===== config.mk =====
export PLATFORM = asap7
export DESIGN_NAME = infer_perf_monitor_flat
export DESIGN_NICKNAME = d
export VERILOG_FILES = /design/src/rtl/infer_perf_monitor_if.sv /design/src/rtl/infer_perf_monitor.sv /design/src/flat_wrapper.sv
export SDC_FILE = /design/constraint.sdc
export NUM_CORES = 1
export LEC_CHECK = 0
export BUFFER_PORTS_ARGS = -buffer_cell BUFx4_ASAP7_75t_R
export CORE_ASPECT_RATIO = 1.75
export CORE_UTILIZATION = 40
export CORNER = BC
export CTS_CLUSTER_SIZE = 25
export DETAILED_ROUTE_END_ITERATION = 12
export GPL_ROUTABILITY_DRIVEN = 0
export PLACE_DENSITY_LB_ADDON = 0.3
export SYNTH_ARGS = -nofsm -noshare
export SYNTH_HDL_FRONTEND = slang
export SYNTH_SLANG_ARGS = --single-unit
export TNS_END_PERCENT = 30

===== constraint.sdc =====
# times in ps, capacitances in fF
create_clock -name clk_i -period 1290 [get_ports clk_i]
set_input_delay 258 -clock clk_i [delete_from_list [all_inputs] [get_ports clk_i]]
set_output_delay 258 -clock clk_i [all_outputs]
set_load 2 [all_outputs]

===== src/rtl/infer_perf_monitor_if.sv =====
// Snooped data-memory bus seen by infer_perf_monitor. A transfer is an edge with
// req, write and ready all high; the monitor side only ever observes these signals.
interface infer_perf_monitor_if #(
  parameter int DWidth = 32
);
  logic              req;
  logic              write;
  logic              ready;
  logic [DWidth-1:0] addr;
  logic [DWidth-1:0] wdata;

  // master: the real bus participants (core request, memory ready); slave: the snooper
  modport master (output req, write, ready, addr, wdata);
  modport slave  (input  req, write, ready, addr, wdata);
endinterface


===== src/rtl/infer_perf_monitor.sv =====
// Inference-run monitor: snoops dmem writes to a 4-word MMIO window and keeps
// run state, image/correct counts, cycle/instret counts, latency min/max and a watchdog.
module infer_perf_monitor #(
  parameter int                DWidth        = 32,
  parameter logic [DWidth-1:0] MonBase       = 32'h0200_0000,
  parameter int                NumOfTest     = 100,
  parameter int                CntW          = 16,
  parameter int                ImgCycW       = 32,
  parameter logic [31:0]       TimeoutCycles = 32'h00FF_FFFF,
  parameter int                AccThreshPct  = 90,
  parameter logic [DWidth-1:0] ExitMagic     = 32'd99999
) (
  input  logic                 clk_i,
  input  logic                 rst_ni,
  infer_perf_monitor_if.slave  dmem,
  input  logic                 retire_i,
  output logic [1:0]           state_o,
  output logic [CntW-1:0]      img_cnt_o,
  output logic [CntW-1:0]      correct_cnt_o,
  output logic [63:0]          cycle_cnt_o,
  output logic [63:0]          instret_cnt_o,
  output logic [ImgCycW-1:0]   min_img_cyc_o,
  output logic [ImgCycW-1:0]   max_img_cyc_o,
  output logic                 overflow_o,
  output logic                 pass_o
);

  localparam logic [1:0] StIdle    = 2'd0;
  localparam logic [1:0] StRun     = 2'd1;
  localparam logic [1:0] StDone    = 2'd2;
  localparam logic [1:0] StTimeout = 2'd3;

  localparam int                 AW         = DWidth - 2;
  localparam logic [AW-1:0]      CtrlWord   = MonBase[DWidth-1:2];
  localparam logic [AW-1:0]      ImgWord    = CtrlWord + AW'(1);
  localparam logic [AW-1:0]      ExitWord   = CtrlWord + AW'(2);
  localparam logic [CntW-1:0]    NumImg     = CntW'(NumOfTest);
  localparam logic [ImgCycW-1:0] WdLast     = ImgCycW'(TimeoutCycles - 32'd1);
  // Accuracy compare is done in a width wide enough for correct*100 without wrap
  localparam int                 PW         = 2 * CntW + 7;
  localparam logic [PW-1:0]      PassThresh = PW'(AccThreshPct) * PW'(NumOfTest);

  // Bus decode: word-address match, only accepted write transfers count
  logic          xfer;
  logic [AW-1:0] word;
  logic          ctrl_hit;
  logic          img_hit;
  logic          exit_hit;
  logic          exit_ok;
  logic          unused_addr_lsbs;

  assign xfer             = dmem.req & dmem.write & dmem.ready;
  assign word             = dmem.addr[DWidth-1:2];
  assign ctrl_hit         = xfer && (word == CtrlWord);
  assign img_hit          = xfer && (word == ImgWord);
  assign exit_hit         = xfer && (word == ExitWord);
  assign exit_ok          = exit_hit && (dmem.wdata == ExitMagic);
  assign unused_addr_lsbs = ^dmem.addr[1:0];

  logic [1:0]         state_q,   state_d;
  logic [CntW-1:0]    img_q,     img_d;
  logic [CntW-1:0]    correct_q, correct_d;
  logic [63:0]        cycle_q,   cycle_d;
  logic [63:0]        instret_q, instret_d;
  logic [ImgCycW-1:0] timer_q,   timer_d;
  logic [ImgCycW-1:0] min_q,     min_d;
  logic [ImgCycW-1:0] max_q,     max_d;
  logic               ovf_q,     ovf_d;
  logic               pass_q,    pass_d;

  logic [ImgCycW-1:0] lat;
  logic               img_take;

  always_comb begin
    state_d   = state_q;
    img_d     = img_q;
    correct_d = correct_q;
    cycle_d   = cycle_q;
    instret_d = instret_q;
    timer_d   = timer_q;
    min_d     = min_q;
    max_d     = max_q;
    ovf_d     = ovf_q;
    lat       = (timer_q == '1) ? timer_q : timer_q + 1'b1;
    img_take  = 1'b0;

    if (ctrl_hit && dmem.wdata[1]) begin
      state_d   = StIdle;
      img_d     = '0;
      correct_d = '0;
      cycle_d   = '0;
      instret_d = '0;
      timer_d   = '0;
      min_d     = '1;
      max_d     = '0;
      ovf_d     = 1'b0;
    end else begin
      case (state_q)
        StIdle: begin
          if (ctrl_hit && dmem.wdata[0]) begin
            state_d = StRun;
            timer_d = '0;
          end
        end
        StRun: begin
          cycle_d   = cycle_q + 64'd1;
          instret_d = instret_q + {63'd0, retire_i};
          if (timer_q != '1) timer_d = timer_q + 1'b1;
          if (img_hit) begin
            if (img_q < NumImg) begin
              img_take  = 1'b1;
              img_d     = img_q + 1'b1;
              correct_d = correct_q + {{(CntW-1){1'b0}}, dmem.wdata[0]};
              timer_d   = '0;
              if (lat < min_q) min_d = lat;
              if (lat > max_q) max_d = lat;
            end else begin
              ovf_d = 1'b1;
            end
          end
          // A counted image or valid exit in the expiry cycle beats the watchdog
          if (exit_ok) begin
            state_d = StDone;
          end else if (!img_take && (timer_q == WdLast)) begin
            state_d = StTimeout;
          end
        end
        default: begin
        end
      endcase
    end

    pass_d = (state_d == StDone) && ((PW'(correct_d) * PW'(100)) >= PassThresh);
  end

  always_ff @(posedge clk_i or negedge rst_ni) begin
    if (!rst_ni) begin
      state_q   <= StIdle;
      img_q     <= '0;
      correct_q <= '0;
      cycle_q   <= '0;
      instret_q <= '0;
      timer_q   <= '0;
      min_q     <= '1;
      max_q     <= '0;
      ovf_q     <= 1'b0;
      pass_q    <= 1'b0;
    end else begin
      state_q   <= state_d;
      img_q     <= img_d;
      correct_q <= correct_d;
      cycle_q   <= cycle_d;
      instret_q <= instret_d;
      timer_q   <= timer_d;
      min_q     <= min_d;
      max_q     <= max_d;
      ovf_q     <= ovf_d;
      pass_q    <= pass_d;
    end
  end

  assign state_o       = state_q;
  assign img_cnt_o     = img_q;
  assign correct_cnt_o = correct_q;
  assign cycle_cnt_o   = cycle_q;
  assign instret_cnt_o = instret_q;
  assign min_img_cyc_o = min_q;
  assign max_img_cyc_o = max_q;
  assign overflow_o    = ovf_q;
  assign pass_o        = pass_q;

endmodule


===== src/flat_wrapper.sv =====
// flat-port wrapper written by rule: the top's interface ports become plain ports
module infer_perf_monitor_flat 
#(
  parameter int                DWidth        = 32,
  parameter logic [DWidth-1:0] MonBase       = 32'h0200_0000,
  parameter int                NumOfTest     = 100,
  parameter int                CntW          = 16,
  parameter int                ImgCycW       = 32,
  parameter logic [31:0]       TimeoutCycles = 32'h00FF_FFFF,
  parameter int                AccThreshPct  = 90,
  parameter logic [DWidth-1:0] ExitMagic     = 32'd99999
)
  (clk_i, rst_ni, retire_i, state_o, img_cnt_o, correct_cnt_o, cycle_cnt_o, instret_cnt_o, min_img_cyc_o, max_img_cyc_o, overflow_o, pass_o, dmem_req, dmem_write, dmem_ready, dmem_addr, dmem_wdata);
  infer_perf_monitor_if #(.DWidth(DWidth)) dmem_i ();
  input  logic clk_i;
  input  logic rst_ni;
  input  logic retire_i;
  output logic [1:0] state_o;
  output logic [CntW-1:0] img_cnt_o;
  output logic [CntW-1:0] correct_cnt_o;
  output logic [63:0] cycle_cnt_o;
  output logic [63:0] instret_cnt_o;
  output logic [ImgCycW-1:0] min_img_cyc_o;
  output logic [ImgCycW-1:0] max_img_cyc_o;
  output logic overflow_o;
  output logic pass_o;
  input wire logic [$bits(dmem_i.req)-1:0] dmem_req;
  input wire logic [$bits(dmem_i.write)-1:0] dmem_write;
  input wire logic [$bits(dmem_i.ready)-1:0] dmem_ready;
  input wire logic [$bits(dmem_i.addr)-1:0] dmem_addr;
  input wire logic [$bits(dmem_i.wdata)-1:0] dmem_wdata;
  assign dmem_i.req = dmem_req;
  assign dmem_i.write = dmem_write;
  assign dmem_i.ready = dmem_ready;
  assign dmem_i.addr = dmem_addr;
  assign dmem_i.wdata = dmem_wdata;
  infer_perf_monitor #(.DWidth(DWidth), .MonBase(MonBase), .NumOfTest(NumOfTest), .CntW(CntW), .ImgCycW(ImgCycW), .TimeoutCycles(TimeoutCycles), .AccThreshPct(AccThreshPct), .ExitMagic(ExitMagic)) u_core (.clk_i(clk_i), .rst_ni(rst_ni), .dmem(dmem_i), .retire_i(retire_i), .state_o(state_o), .img_cnt_o(img_cnt_o), .correct_cnt_o(correct_cnt_o), .cycle_cnt_o(cycle_cnt_o), .instret_cnt_o(instret_cnt_o), .min_img_cyc_o(min_img_cyc_o), .max_img_cyc_o(max_img_cyc_o), .overflow_o(overflow_o), .pass_o(pass_o));
endmodule

==> Yosys cells after proc, flatten, opt, wreduce, memory -nomap -nowiden <==
Index checks and enable logic that the tools add are counted.
{ "totals": {"register_bits": 260, "in_bits": 70, "output_inout_bits": 228, "elab_cells": 96} }
{ "op_classes": {"add_sub_neg": 5, "n_mul": 1, "order_cmp": 4, "n_eq_ne": 11, "n_mux": 42, "bitwise_logic": 2, "n_reduce_logical": 21} }
{ "ops": {"columns": ["cell", "count"], "rows": [
  ["$mux W32", 16],
  ["$mux W64", 4],
  ["$mux W16", 8],
  ["$eq A30 B24 Y1 const B", 3],
  ["$add A64 B1 Y64", 1],
  ["$add A64 B1 Y64 const B", 1],
  ["$pmux W32 S2", 1],
  ["$add A32 B1 Y32 const B", 1],
  ["$eq A32 B17 Y1 const B", 1],
  ["$eq A32 B24 Y1 const B", 1],
  ["$eq A32 B32 Y1 const B", 1],
  ["$gt A32 B32 Y1", 1],
  ["$lt A32 B32 Y1", 1],
  ["$ne A32 B32 Y1 const B", 1],
  ["$ge A23 B14 Y1 const B", 1],
  ["$mul A16 B5 Y21 const B", 1],
  ["$add A16 B1 Y16", 1],
  ["$add A16 B1 Y16 const B", 1],
  ["$lt A16 B7 Y1 const B", 1],
  ["$reduce_bool A2 Y1", 5],
  ["$logic_and A1 B1 Y1", 8],
  ["$mux W1", 8],
  ["$mux W2", 4],
  ["$reduce_and A4 Y1", 2],
  ["other kinds (11)", 13]
]} }

==> Longest topological paths before layout <==
Gate-level depths: netlist of the first run.
{ "logic_depth": {"depth_word": 14, "depth_mapped": 23, "depth_no_buf": 22} }

==> Least setup slack after synthesis of the first run <==
No wires, ideal clock.
{ "synth_path": {"path_type": "in2reg", "from": "in dmem_addr[16]", "to": "reg u_core.pass_q (netlist: u_core.pass_o)", "setup_ps": 5.5, "t_arrival_ps": 809.4, "required_ps": 1284.5, "slack_ps": 475.1, "path_stages": 23, "n_path_buf": 1, "path_cell_list": "OR4x1 OR3x1 OR4x1 BUFx2 OR3x1 OR3x1 OR3x1 XNOR2x2 AND2x2 INVx1 NAND2x1 XNOR2x2 FAx1 OA21x2 OA211x2 OR3x1 MAJx2 MAJx2 XNOR2x2 OR4x1 AO221x1 OR5x1 OA31x2"} }
{ "synth_between": {"elab_cells_between_ends": 26, "classes_between": "1 x mul; 1 x order compare; 4 x eq/ne; 11 x mux; 9 x reduce/logical"} }
{ "synth_rtl": {"columns": ["element", "line", "rtl"], "rows": [
  ["start: declaration", "flat_wrapper.sv:30", "input wire logic [$bits(dmem_i.addr)-1:0] dmem_addr;"],
  ["$eq A30 B24 Y1", "infer_perf_monitor.sv:55", "assign img_hit = xfer && (word == ImgWord);"],
  ["$logic_and A1 B1 Y1", "infer_perf_monitor.sv:55", null],
  ["$mux W16", "infer_perf_monitor.sv:109", "if (img_hit) begin"],
  ["$mux W16", "infer_perf_monitor.sv:98", "case (state_q)"],
  ["$mux W16 (*)", "infer_perf_monitor.sv:87", "if (ctrl_hit && dmem.wdata[1]) begin"],
  ["named net u_core.correct_d[1]", "infer_perf_monitor.sv:62", "logic [CntW-1:0] correct_q, correct_d;"],
  ["$mul A16 B5 Y21 (*)", "infer_perf_monitor.sv:133", "pass_d = (state_d == StDone) && ((PW'(correct_d) * PW'(100)) >= PassThresh);"],
  ["$ge A23 B14 Y1 (*)", "infer_perf_monitor.sv:133", null],
  ["$logic_and A1 B1 Y1 (*)", "infer_perf_monitor.sv:133", null],
  ["named net u_core.pass_d", "infer_perf_monitor.sv:69", "logic pass_q, pass_d;"],
  ["end signal: assignment", "infer_perf_monitor.sv:158", "pass_q <= pass_d;"],
  ["end: declaration", "infer_perf_monitor.sv:69", null]
]} }
The timed path passes the listed nets; every way through them passes the cells marked *. The select of a mux whose other input is x is not followed.
A chain may end at the register's enable or synchronous reset.

==> Final worst setup path of the first run <==
{ "layout_path": {"from": "in dmem_addr[22]", "to": "reg u_core.pass_q (netlist: u_core.pass_o)"} }
Same word-level chain as after synthesis.

==> results of run 1 <==
-- kinds of logic (layout without fill, tap and decap cells) --
kind of cell / count (synthesis) / after routing
AND/OR/NAND/NOR: 830 / 830
buffers and inverters: 385 / 635
XOR/XNOR: 189 / 189
flip-flops: 260 / 260
AO/OA/AOI/OAI: 310 / 310
other: 1 / 260
adder cells (fa/ha/maj): 32 / 32
-- metrics by stage --
step | instances | worst slack (ps)
after floorplan | 2266 | 475.1
after global placement | 2741 | 410.5
after detailed placement | 2741 | 404.5
after CTS | 2765 | 471.9
after global routing | 2766 | 452.3
final | 2766 | 465.2
-- registers in the layout, summed over array words and instances (netlist names) --
register	flops
u_core.state_o	2
u_core.max_img_cyc_o	32
u_core.img_cnt_o	16
u_core.cycle_cnt_o	64
u_core.timer_q	32
u_core.correct_cnt_o	16
u_core.overflow_o	1
u_core.instret_cnt_o	64
u_core.min_img_cyc_o	32
u_core.pass_o	1
-- worst register-to-register path, stage by stage, from the launching register on --
cell	delay [ps]
DFFASRHQNx1	54
AND4x1	31
AND3x1	25
AND5x1	35
AND5x1	39
AOI21x1	12
OR3x1	34
INVx1	36
FAx1	68
INVx1	23
OA21x2	23
OA211x2	22
OR3x1	25
MAJx2	25
MAJx2	22
XNOR2x2	19
OR4x1	23
AO221x1	22
OR5x1	36
OA31x2	19
-- final cells by class --
type / count / area (sq um)
clock buffer: 20 / 5.322
tie: 260 / 11.37
tap: 250 / 7.290
timing repair buffer: 305 / 31.35
sequential: 260 / 98.56
inverter: 306 / 13.40
clock inverter: 4 / 0.5395
fill: 3350 / 340.5
multi-input combinational: 1361 / 147.8
-- worst min path at each step --
| stage | end | start | cells past startpoint | slack [ps] |
|---|---|---|---|---|
| after CTS | u_core.img_cnt_o[13] | u_core.img_cnt_o[13] | 1 | 45 |
| after global placement | u_core.img_cnt_o[13] | u_core.img_cnt_o[13] | 1 | 44 |
| after global routing | u_core.img_cnt_o[13] | u_core.img_cnt_o[13] | 1 | 47 |
| after detailed placement | u_core.img_cnt_o[13] | u_core.img_cnt_o[13] | 1 | 45 |
| final | u_core.img_cnt_o[13] | u_core.img_cnt_o[13] | 1 | 45 |
| after floorplan | u_core.img_cnt_o[15] | u_core.img_cnt_o[15] | 1 | 40 |
-- power by group through the flow --
| stage | Sequential (uW) | Combinational, uW | Clock, uW |
|---|---|---|---|
| CTS | 240 | 46.1 | 237 |
| global route | 240 | 49.1 | 245 |
| detailed placement | 245 | 46.0 | 0 |
| finish | 239 | 46.5 | 233 |
| global placement | 245 | 45.6 | 0 |
| floorplan | 244 | 23.0 | 0 |
-- metal layers --
metal / vias up / track usage / share of wire
M1: 7529 / - / -
M2: 11520 / 0.2093 / 0.34
M3: 1228 / 0.2223 / 0.53
M4: 144 / 0.02773 / 0.11
M5: 0 / 0.01907 / 0.025
M6: 0 / 0 / 0
M7: - / 0 / 0
-- layout by cell type (no fill, tap or decap), drive strengths merged, types with 4 or more instances in the layout --
| cell type | Yosys | final |
|---|---|---|
| OA21 | 52 | 52 |
| XOR2 | 9 | 9 |
| AND3 | 76 | 76 |
| DFFASRHQN | 260 | 260 |
| AOI211 | 4 | 4 |
| OR4 | 90 | 90 |
| AOI21 | 22 | 22 |
| OAI22 | 7 | 7 |
| AND2 | 148 | 148 |
| OAI21 | 52 | 52 |
| NAND2 | 118 | 118 |
| OR2 | 82 | 82 |
| AND5 | 13 | 13 |
| OR3 | 170 | 170 |
| AO32 | 31 | 31 |
| MAJ | 27 | 27 |
| INV | 306 | 310 |
| AO221 | 7 | 7 |
| OA31 | 6 | 6 |
| OA211 | 15 | 15 |
| BUF | 79 | 325 |
| AND4 | 21 | 21 |
| XNOR2 | 180 | 180 |
| TIEHI | 1 | 260 |
| NOR2 | 56 | 56 |
| AO21 | 75 | 75 |
| FA | 5 | 5 |
| AO22 | 9 | 9 |
| NOR3 | 6 | 6 |
| OR5 | 47 | 47 |
| AOI22 | 12 | 12 |
==> impl_metrics.py, run 1 <==
metrics = {
    "run_status": {
        "status": "finished, violations left",
        "failed_checks": "slew limit",
    },
    "clock_network": {
        "cts.htree.levels": 1,
        "cts_hold_repair.buffers": 0,
        "ctsResizeCount": 0,
        "clockBufferDepth": 3,
        "cts-buffers-inserted": 15,
        "clockRootBuffer": "BUFx8",
        "cts.sinks": 260,
        "clk_pin_slew_worst_paths_ps": 16,
        "clk_latency_ps": 68,
        "cts_tree": "done",
        "cts_setup_buffers": 0,
    },
    "detailed_routing": {
        "drt_iter0_drc": 453,
        "dr_wl_m3_mm": 3.481,
        "via_per_inst": 7.383,
        "m2Wirelength_mm": 2.201,
        "wl_per_cell_um": 2.364,
        "drc_errors": 0,
        "num_vias": 20420,
        "wl_m4_um": 692,
        "drtPass1Iterations": 4,
        "drt_wl_total_mm": 6.540,
        "ant_nets": 0,
    },
    "synth": {
        "synth-adder-area-share": 0.01718,
        "synthTopCellsByCount": "INVx1, DFFASRHQNx1, XNOR2x2, OR3x1, AND2x2",
        "post-synth-top-area-cell": "DFFASRHQNx1",
        "ys_async_sr_fraction": 1.000,
        "synth.top_cell.area_share": 0.3711,
        "yosys.area_share.simple": 0.2886,
        "seq_area_frac_synth": 0.3711,
        "synth_cell_type_count": 44,
        "synth-seq-cells": 260,
        "synthTopCellsByArea": "DFFASRHQNx1, XNOR2x2, OR3x1, INVx1, AND2x2",
        "synth-xor-area-share": 0.1142,
        "syn_area_per_cell_sq_um": 0.1323,
        "ys_warn_count": 1,
        "synth_compound_area_frac": 0.1365,
        "synth_comb_area_leader": "simple AND/OR/NAND/NOR gates",
        "yosys.cell_count.top_type": "INVx1",
        "synth_cells": 2007,
        "synthFlopType": "DFFASRHQNx1",
        "synth_area_sq_um": 265.6,
    },
    "critical_path": {
        "crit_path_end_kind": "flip-flop",
        "crit_fanout": 55,
        "endpoint": "u_core.pass_o",
        "rr_worst_depth": 19,
        "r2r_slack_ps": 693,
        "crit_cells": 20,
        "worst-path-buf-inv": 2,
        "r2r-start": "u_core.img_cnt_o[11]",
        "crit_slowest_cell": "OR5x2",
        "cp.arrival_ps": 883,
        "startpoint_type": "primary input",
        "crit_type": "primary input to flip-flop",
        "worstPathRequired_ps": 1348,
        "cpLargestDelayFamily": "simple AND/OR/NAND/NOR gates",
        "r2r_end": "u_core.pass_o",
        "crit_start": "dmem_addr[22]",
        "path_cells": "BUFx4, OR3x1, OR5x1, OR4x1, OR5x2, AND2x2, INVx1, NAND2x1, XNOR2x2, FAx1, OA21x2, OA211x2, OR3x1, MAJx2, MAJx2, XNOR2x2, OR4x1, AO221x1, OR5x1, OA31x2",
        "slowest_delay_ps": 99,
    },
    "timing": {
        "worst_slew_pin_slew_ps": 325.3,
        "setup_viol": 0,
        "maxSlewViolCount": 12,
        "period_needed_ps": 824.8,
        "finClkSkew_ps": 7.662,
        "hold_viol_final": 0,
        "clock.fmax_mhz": 1212,
        "slew_headroom": -0.01644,
        "setup_tns_ps": 0,
        "rsz0062_at_grt": "false",
        "timing.hold.ws_ps": 44.74,
        "fin_crit_sh": 0.6394,
    },
    "power": {
        "p_comb_frac": 0.090,
        "leakage_uw": 0.2152,
        "finalPower_uw": 519.3,
        "vdd.ir_drop.worst_mv": 1.443,
        "cell_internal_pwr_uw": 374.3,
        "swShare": 0.2789,
        "powerDensity_nw_per_um2": 1645,
        "pwr-share-seq": 0.461,
        "p_switching_uw": 144.8,
        "p_clk_frac": 0.450,
    },
    "run": {
        "drv_cap": 0,
    },
    "global_routing": {
        "gr-total-overflow": 0,
        "grt_pass1_wl_mm": 10.07,
        "grt_util_all_layers": 0.09907,
        "grt_pass1_vias": 19060,
        "grt_max_degree": 129,
    },
    "final_layout": {
        "nets": 2584,
        "drive_above_1_share": 0.3438,
        "finalInstanceArea_sq_um": 315.6,
        "layout-area-overhead-vs-synth_pct": 18.85,
        "utilization": 0.4811,
        "diodes": 0,
    },
    "floorplan": {
        "die_w_um": 21.48,
        "core_sq_um": 656.1,
        "num_io_pins": 298,
        "fp-row-count": 125,
        "die_h_um": 36.09,
        "die-area_sq_um": 775.0,
        "start_util": 0.4048,
    },
    "place": {
        "placed_cell_area_sq_um": 309.4,
        "io_buffers": 295,
        "dp_hpwl_mm": 4.960,
    },
    "hold_path": {
        "holdCritPathClass": "flip-flop to flip-flop",
    },
}
Power figures use the tool's default switching activity.
==> run 2, diff against run 1 <==
Settings changed: ABC_AREA set to 1.
Clock period 1290 ps to 819 ps, I/O delays scaled along.
==> run 2 against run 1 <==
Global-route usage up 1.1 points. Final area up 18%. Die area up 19%. The flow still finishes with violations (slew limit). Sequential share of layout area down 4.7 points. Final cell count up 25%. Largest power group is now clock. Sequential power up 34%. Register-to-register slack worse by 460 ps. Synthesized cell count up 32%. Combinational power up 86%. Clock power up 59%.
==> impl_metrics.py, run 2 <==
metrics = {
    "run_status": {
        "status": "finished, violations left",
        "failed_checks": "slew limit",
    },
    "timing": {
        "clock.fmax_mhz": 1586,
        "setup_slack_ps": 188.4,
        "rsz0062_at_grt": "false",
        "period_needed_ps": 630.6,
        "fin_crit_sh": 0.7700,
        "hold_viol_final": 0,
        "slew_headroom": -0.06384,
        "maxSlewViolCount": 15,
        "finClkSkew_ps": 7.177,
        "worst_slew_pin_slew_ps": 340.4,
        "setup_tns_ps": 0,
        "setup_viol": 0,
    },
    "synth": {
        "synthFlopType": "DFFASRHQNx1",
        "synth_cell_type_count": 44,
        "post-synth-top-area-cell": "DFFASRHQNx1",
        "synth_cells": 2648,
        "synth-adder-area-share": 0.008077,
        "synth-seq-cells": 260,
        "seq_area_frac_synth": 0.3068,
        "synth_compound_area_frac": 0.1967,
        "synth.top_cell.area_share": 0.3068,
        "yosys.area_share.simple": 0.3652,
        "synthTopCellsByArea": "DFFASRHQNx1, NAND2x1, NOR2x1, OAI21x1, INVx1",
        "synth_area_sq_um": 321.3,
        "synth_comb_area_leader": "simple AND/OR/NAND/NOR gates",
        "synth-xor-area-share": 0.03544,
        "yosys.cell_count.top_type": "INVx1",
        "ys_warn_count": 1,
        "ys_async_sr_fraction": 1.000,
        "synthTopCellsByCount": "INVx1, NAND2x1, NOR2x1, DFFASRHQNx1, AND3x1",
        "syn_area_per_cell_sq_um": 0.1213,
    },
    "floorplan": {
        "start_util": 0.4033,
        "die_w_um": 23.42,
        "fp-row-count": 138,
        "die_h_um": 39.49,
        "die-area_sq_um": 925.1,
        "num_io_pins": 298,
        "core_sq_um": 796.8,
    },
    "clock_network": {
        "clk_pin_slew_worst_paths_ps": 14,
        "cts.htree.levels": 1,
        "ctsResizeCount": 0,
        "clk_latency_ps": 67,
        "cts-buffers-inserted": 15,
        "cts.sinks": 260,
        "clockRootBuffer": "BUFx8",
        "cts_tree": "done",
        "cts_setup_buffers": 0,
        "cts_hold_repair.buffers": 0,
        "clockBufferDepth": 3,
    },
    "final_layout": {
        "layout_commonest_cell": "INVx1",
        "drive_above_1_share": 0.2251,
        "layout-area-overhead-vs-synth_pct": 15.67,
        "final_cell_mix": "INVx1, NAND2x1, BUFx4",
        "final_cells": 3444,
        "diodes": 0,
        "nets": 3236,
    },
    "global_routing": {
        "grt_max_degree": 118,
        "gr-total-overflow": 0,
        "grt_pass1_vias": 22910,
        "grt_pass1_wl_mm": 12.85,
        "grt_util_all_layers": 0.1099,
    },
    "detailed_routing": {
        "ant_nets": 0,
        "drtPass1Iterations": 6,
        "drt_wl_total_mm": 8.579,
        "wl_per_cell_um": 2.491,
        "drt_iter0_drc": 431,
        "via_per_inst": 7.119,
        "drc_errors": 0,
        "num_vias": 24520,
    },
    "run": {
        "drv_cap": 0,
    },
    "place": {
        "dp_hpwl_mm": 6.819,
        "io_buffers": 295,
        "dp.cells": 3420,
        "pre_cts_slack_ps": 116.6,
    },
    "power": {
        "cell_internal_pwr_uw": 542.9,
        "vdd.ir_drop.worst_mv": 2.489,
        "swShare": 0.3001,
        "pwr-share-seq": 0.412,
        "leakage_uw": 0.2350,
        "powerDensity_nw_per_um2": 2088,
        "p_comb_frac": 0.111,
        "finalPower_uw": 776.0,
        "p_clk_frac": 0.477,
        "p_switching_uw": 232.9,
    },
    "critical_path": {
        "cp.arrival_ps": 680,
        "startpoint_type": "primary input",
        "crit_fanout": 50,
        "crit_path_end_kind": "flip-flop",
        "worstPathRequired_ps": 869,
        "crit_type": "primary input to flip-flop",
    },
    "hold_path": {
        "holdCritPathClass": "flip-flop to flip-flop",
    },
}
## run 2: final cells by class
cell class	instances	area (sq um)
fill	4461	425.1
multi-input combinational	1842	194.6
sequential	260	98.56
timing repair buffer	312	31.99
inverter	470	21.02
tie	260	11.37
tap	276	8.048
clock buffer	21	5.555
clock inverter	3	0.5249
## run 2: power by group through the flow
stage | logic, uW | registers, uW | clock network, uW
after floorplan | 45.5 | 327 | 0
after global placement | 86.0 | 327 | 0
after detailed placement | 86.3 | 328 | 0
after CTS | 86.6 | 320 | 375
after global routing | 91.4 | 319 | 388
final | 86.3 | 320 | 370
## run 2: cells by family after synthesis
family | Yosys count
simple gates | 1191
compound gates | 563
buf+inv | 545
flops | 260
xor+xnor | 71
fa+ha+maj | 17
other cells | 1
## run 2: per-layer routing
layer	vias up	GRT usage	wire, um
M1	9401	-	-
M2	13680	0.2134	2743
M3	1246	0.2682	4922
M4	194	0.02099	658
M5	2	0.02262	254
M6	0	0	0
M7	-	0	0
## run 2: critical path, stage by stage
cell	delay (ps)
BUFx4	17
NAND3x1	23
NOR2x1	19
NAND2x2	22
NOR2x2	31
NAND2x2	41
BUFx3	55
OAI21x1	41
NOR2x2	27
NOR2x2	22
INVx2	18
AOI21x1	12
OAI21x1	16
NAND2x1	18
XOR2x2	33
NAND2x1	11
NAND2x1	14
OAI21x1	16
XOR2x2	24
NAND3x1	14
NOR2x1	12
AOI21x1	10
## run 2: worst paths after layout
path | startpoint | to | slack, ps | cells past startpoint
max | dmem_ready | u_core.pass_o | 188 | 22
min | u_core.max_img_cyc_o[14] | u_core.max_img_cyc_o[14] | 39 | 1
max reg2reg | u_core.img_cnt_o[15] | u_core.pass_o | 228 | 23
min reg2reg | u_core.max_img_cyc_o[14] | u_core.max_img_cyc_o[14] | 39 | 1
max in group asynchronous | rst_ni | u_core.correct_cnt_o[9] | 559 | 2
min in group asynchronous | rst_ni | u_core.min_img_cyc_o[29] | 98 | 1
## run 2: through the flow
step	hold WS (ps)	util	area (sq um)
2_1_floorplan	36.93	-	332.6
3_3_place_gp	38.08	0.4585	365.3
3_5_place_dp	38.46	0.4588	365.6
4_1_cts	38.63	0.4664	371.6
5_1_grt	39.07	0.4664	371.6
6_report	38.73	0.4664	371.6
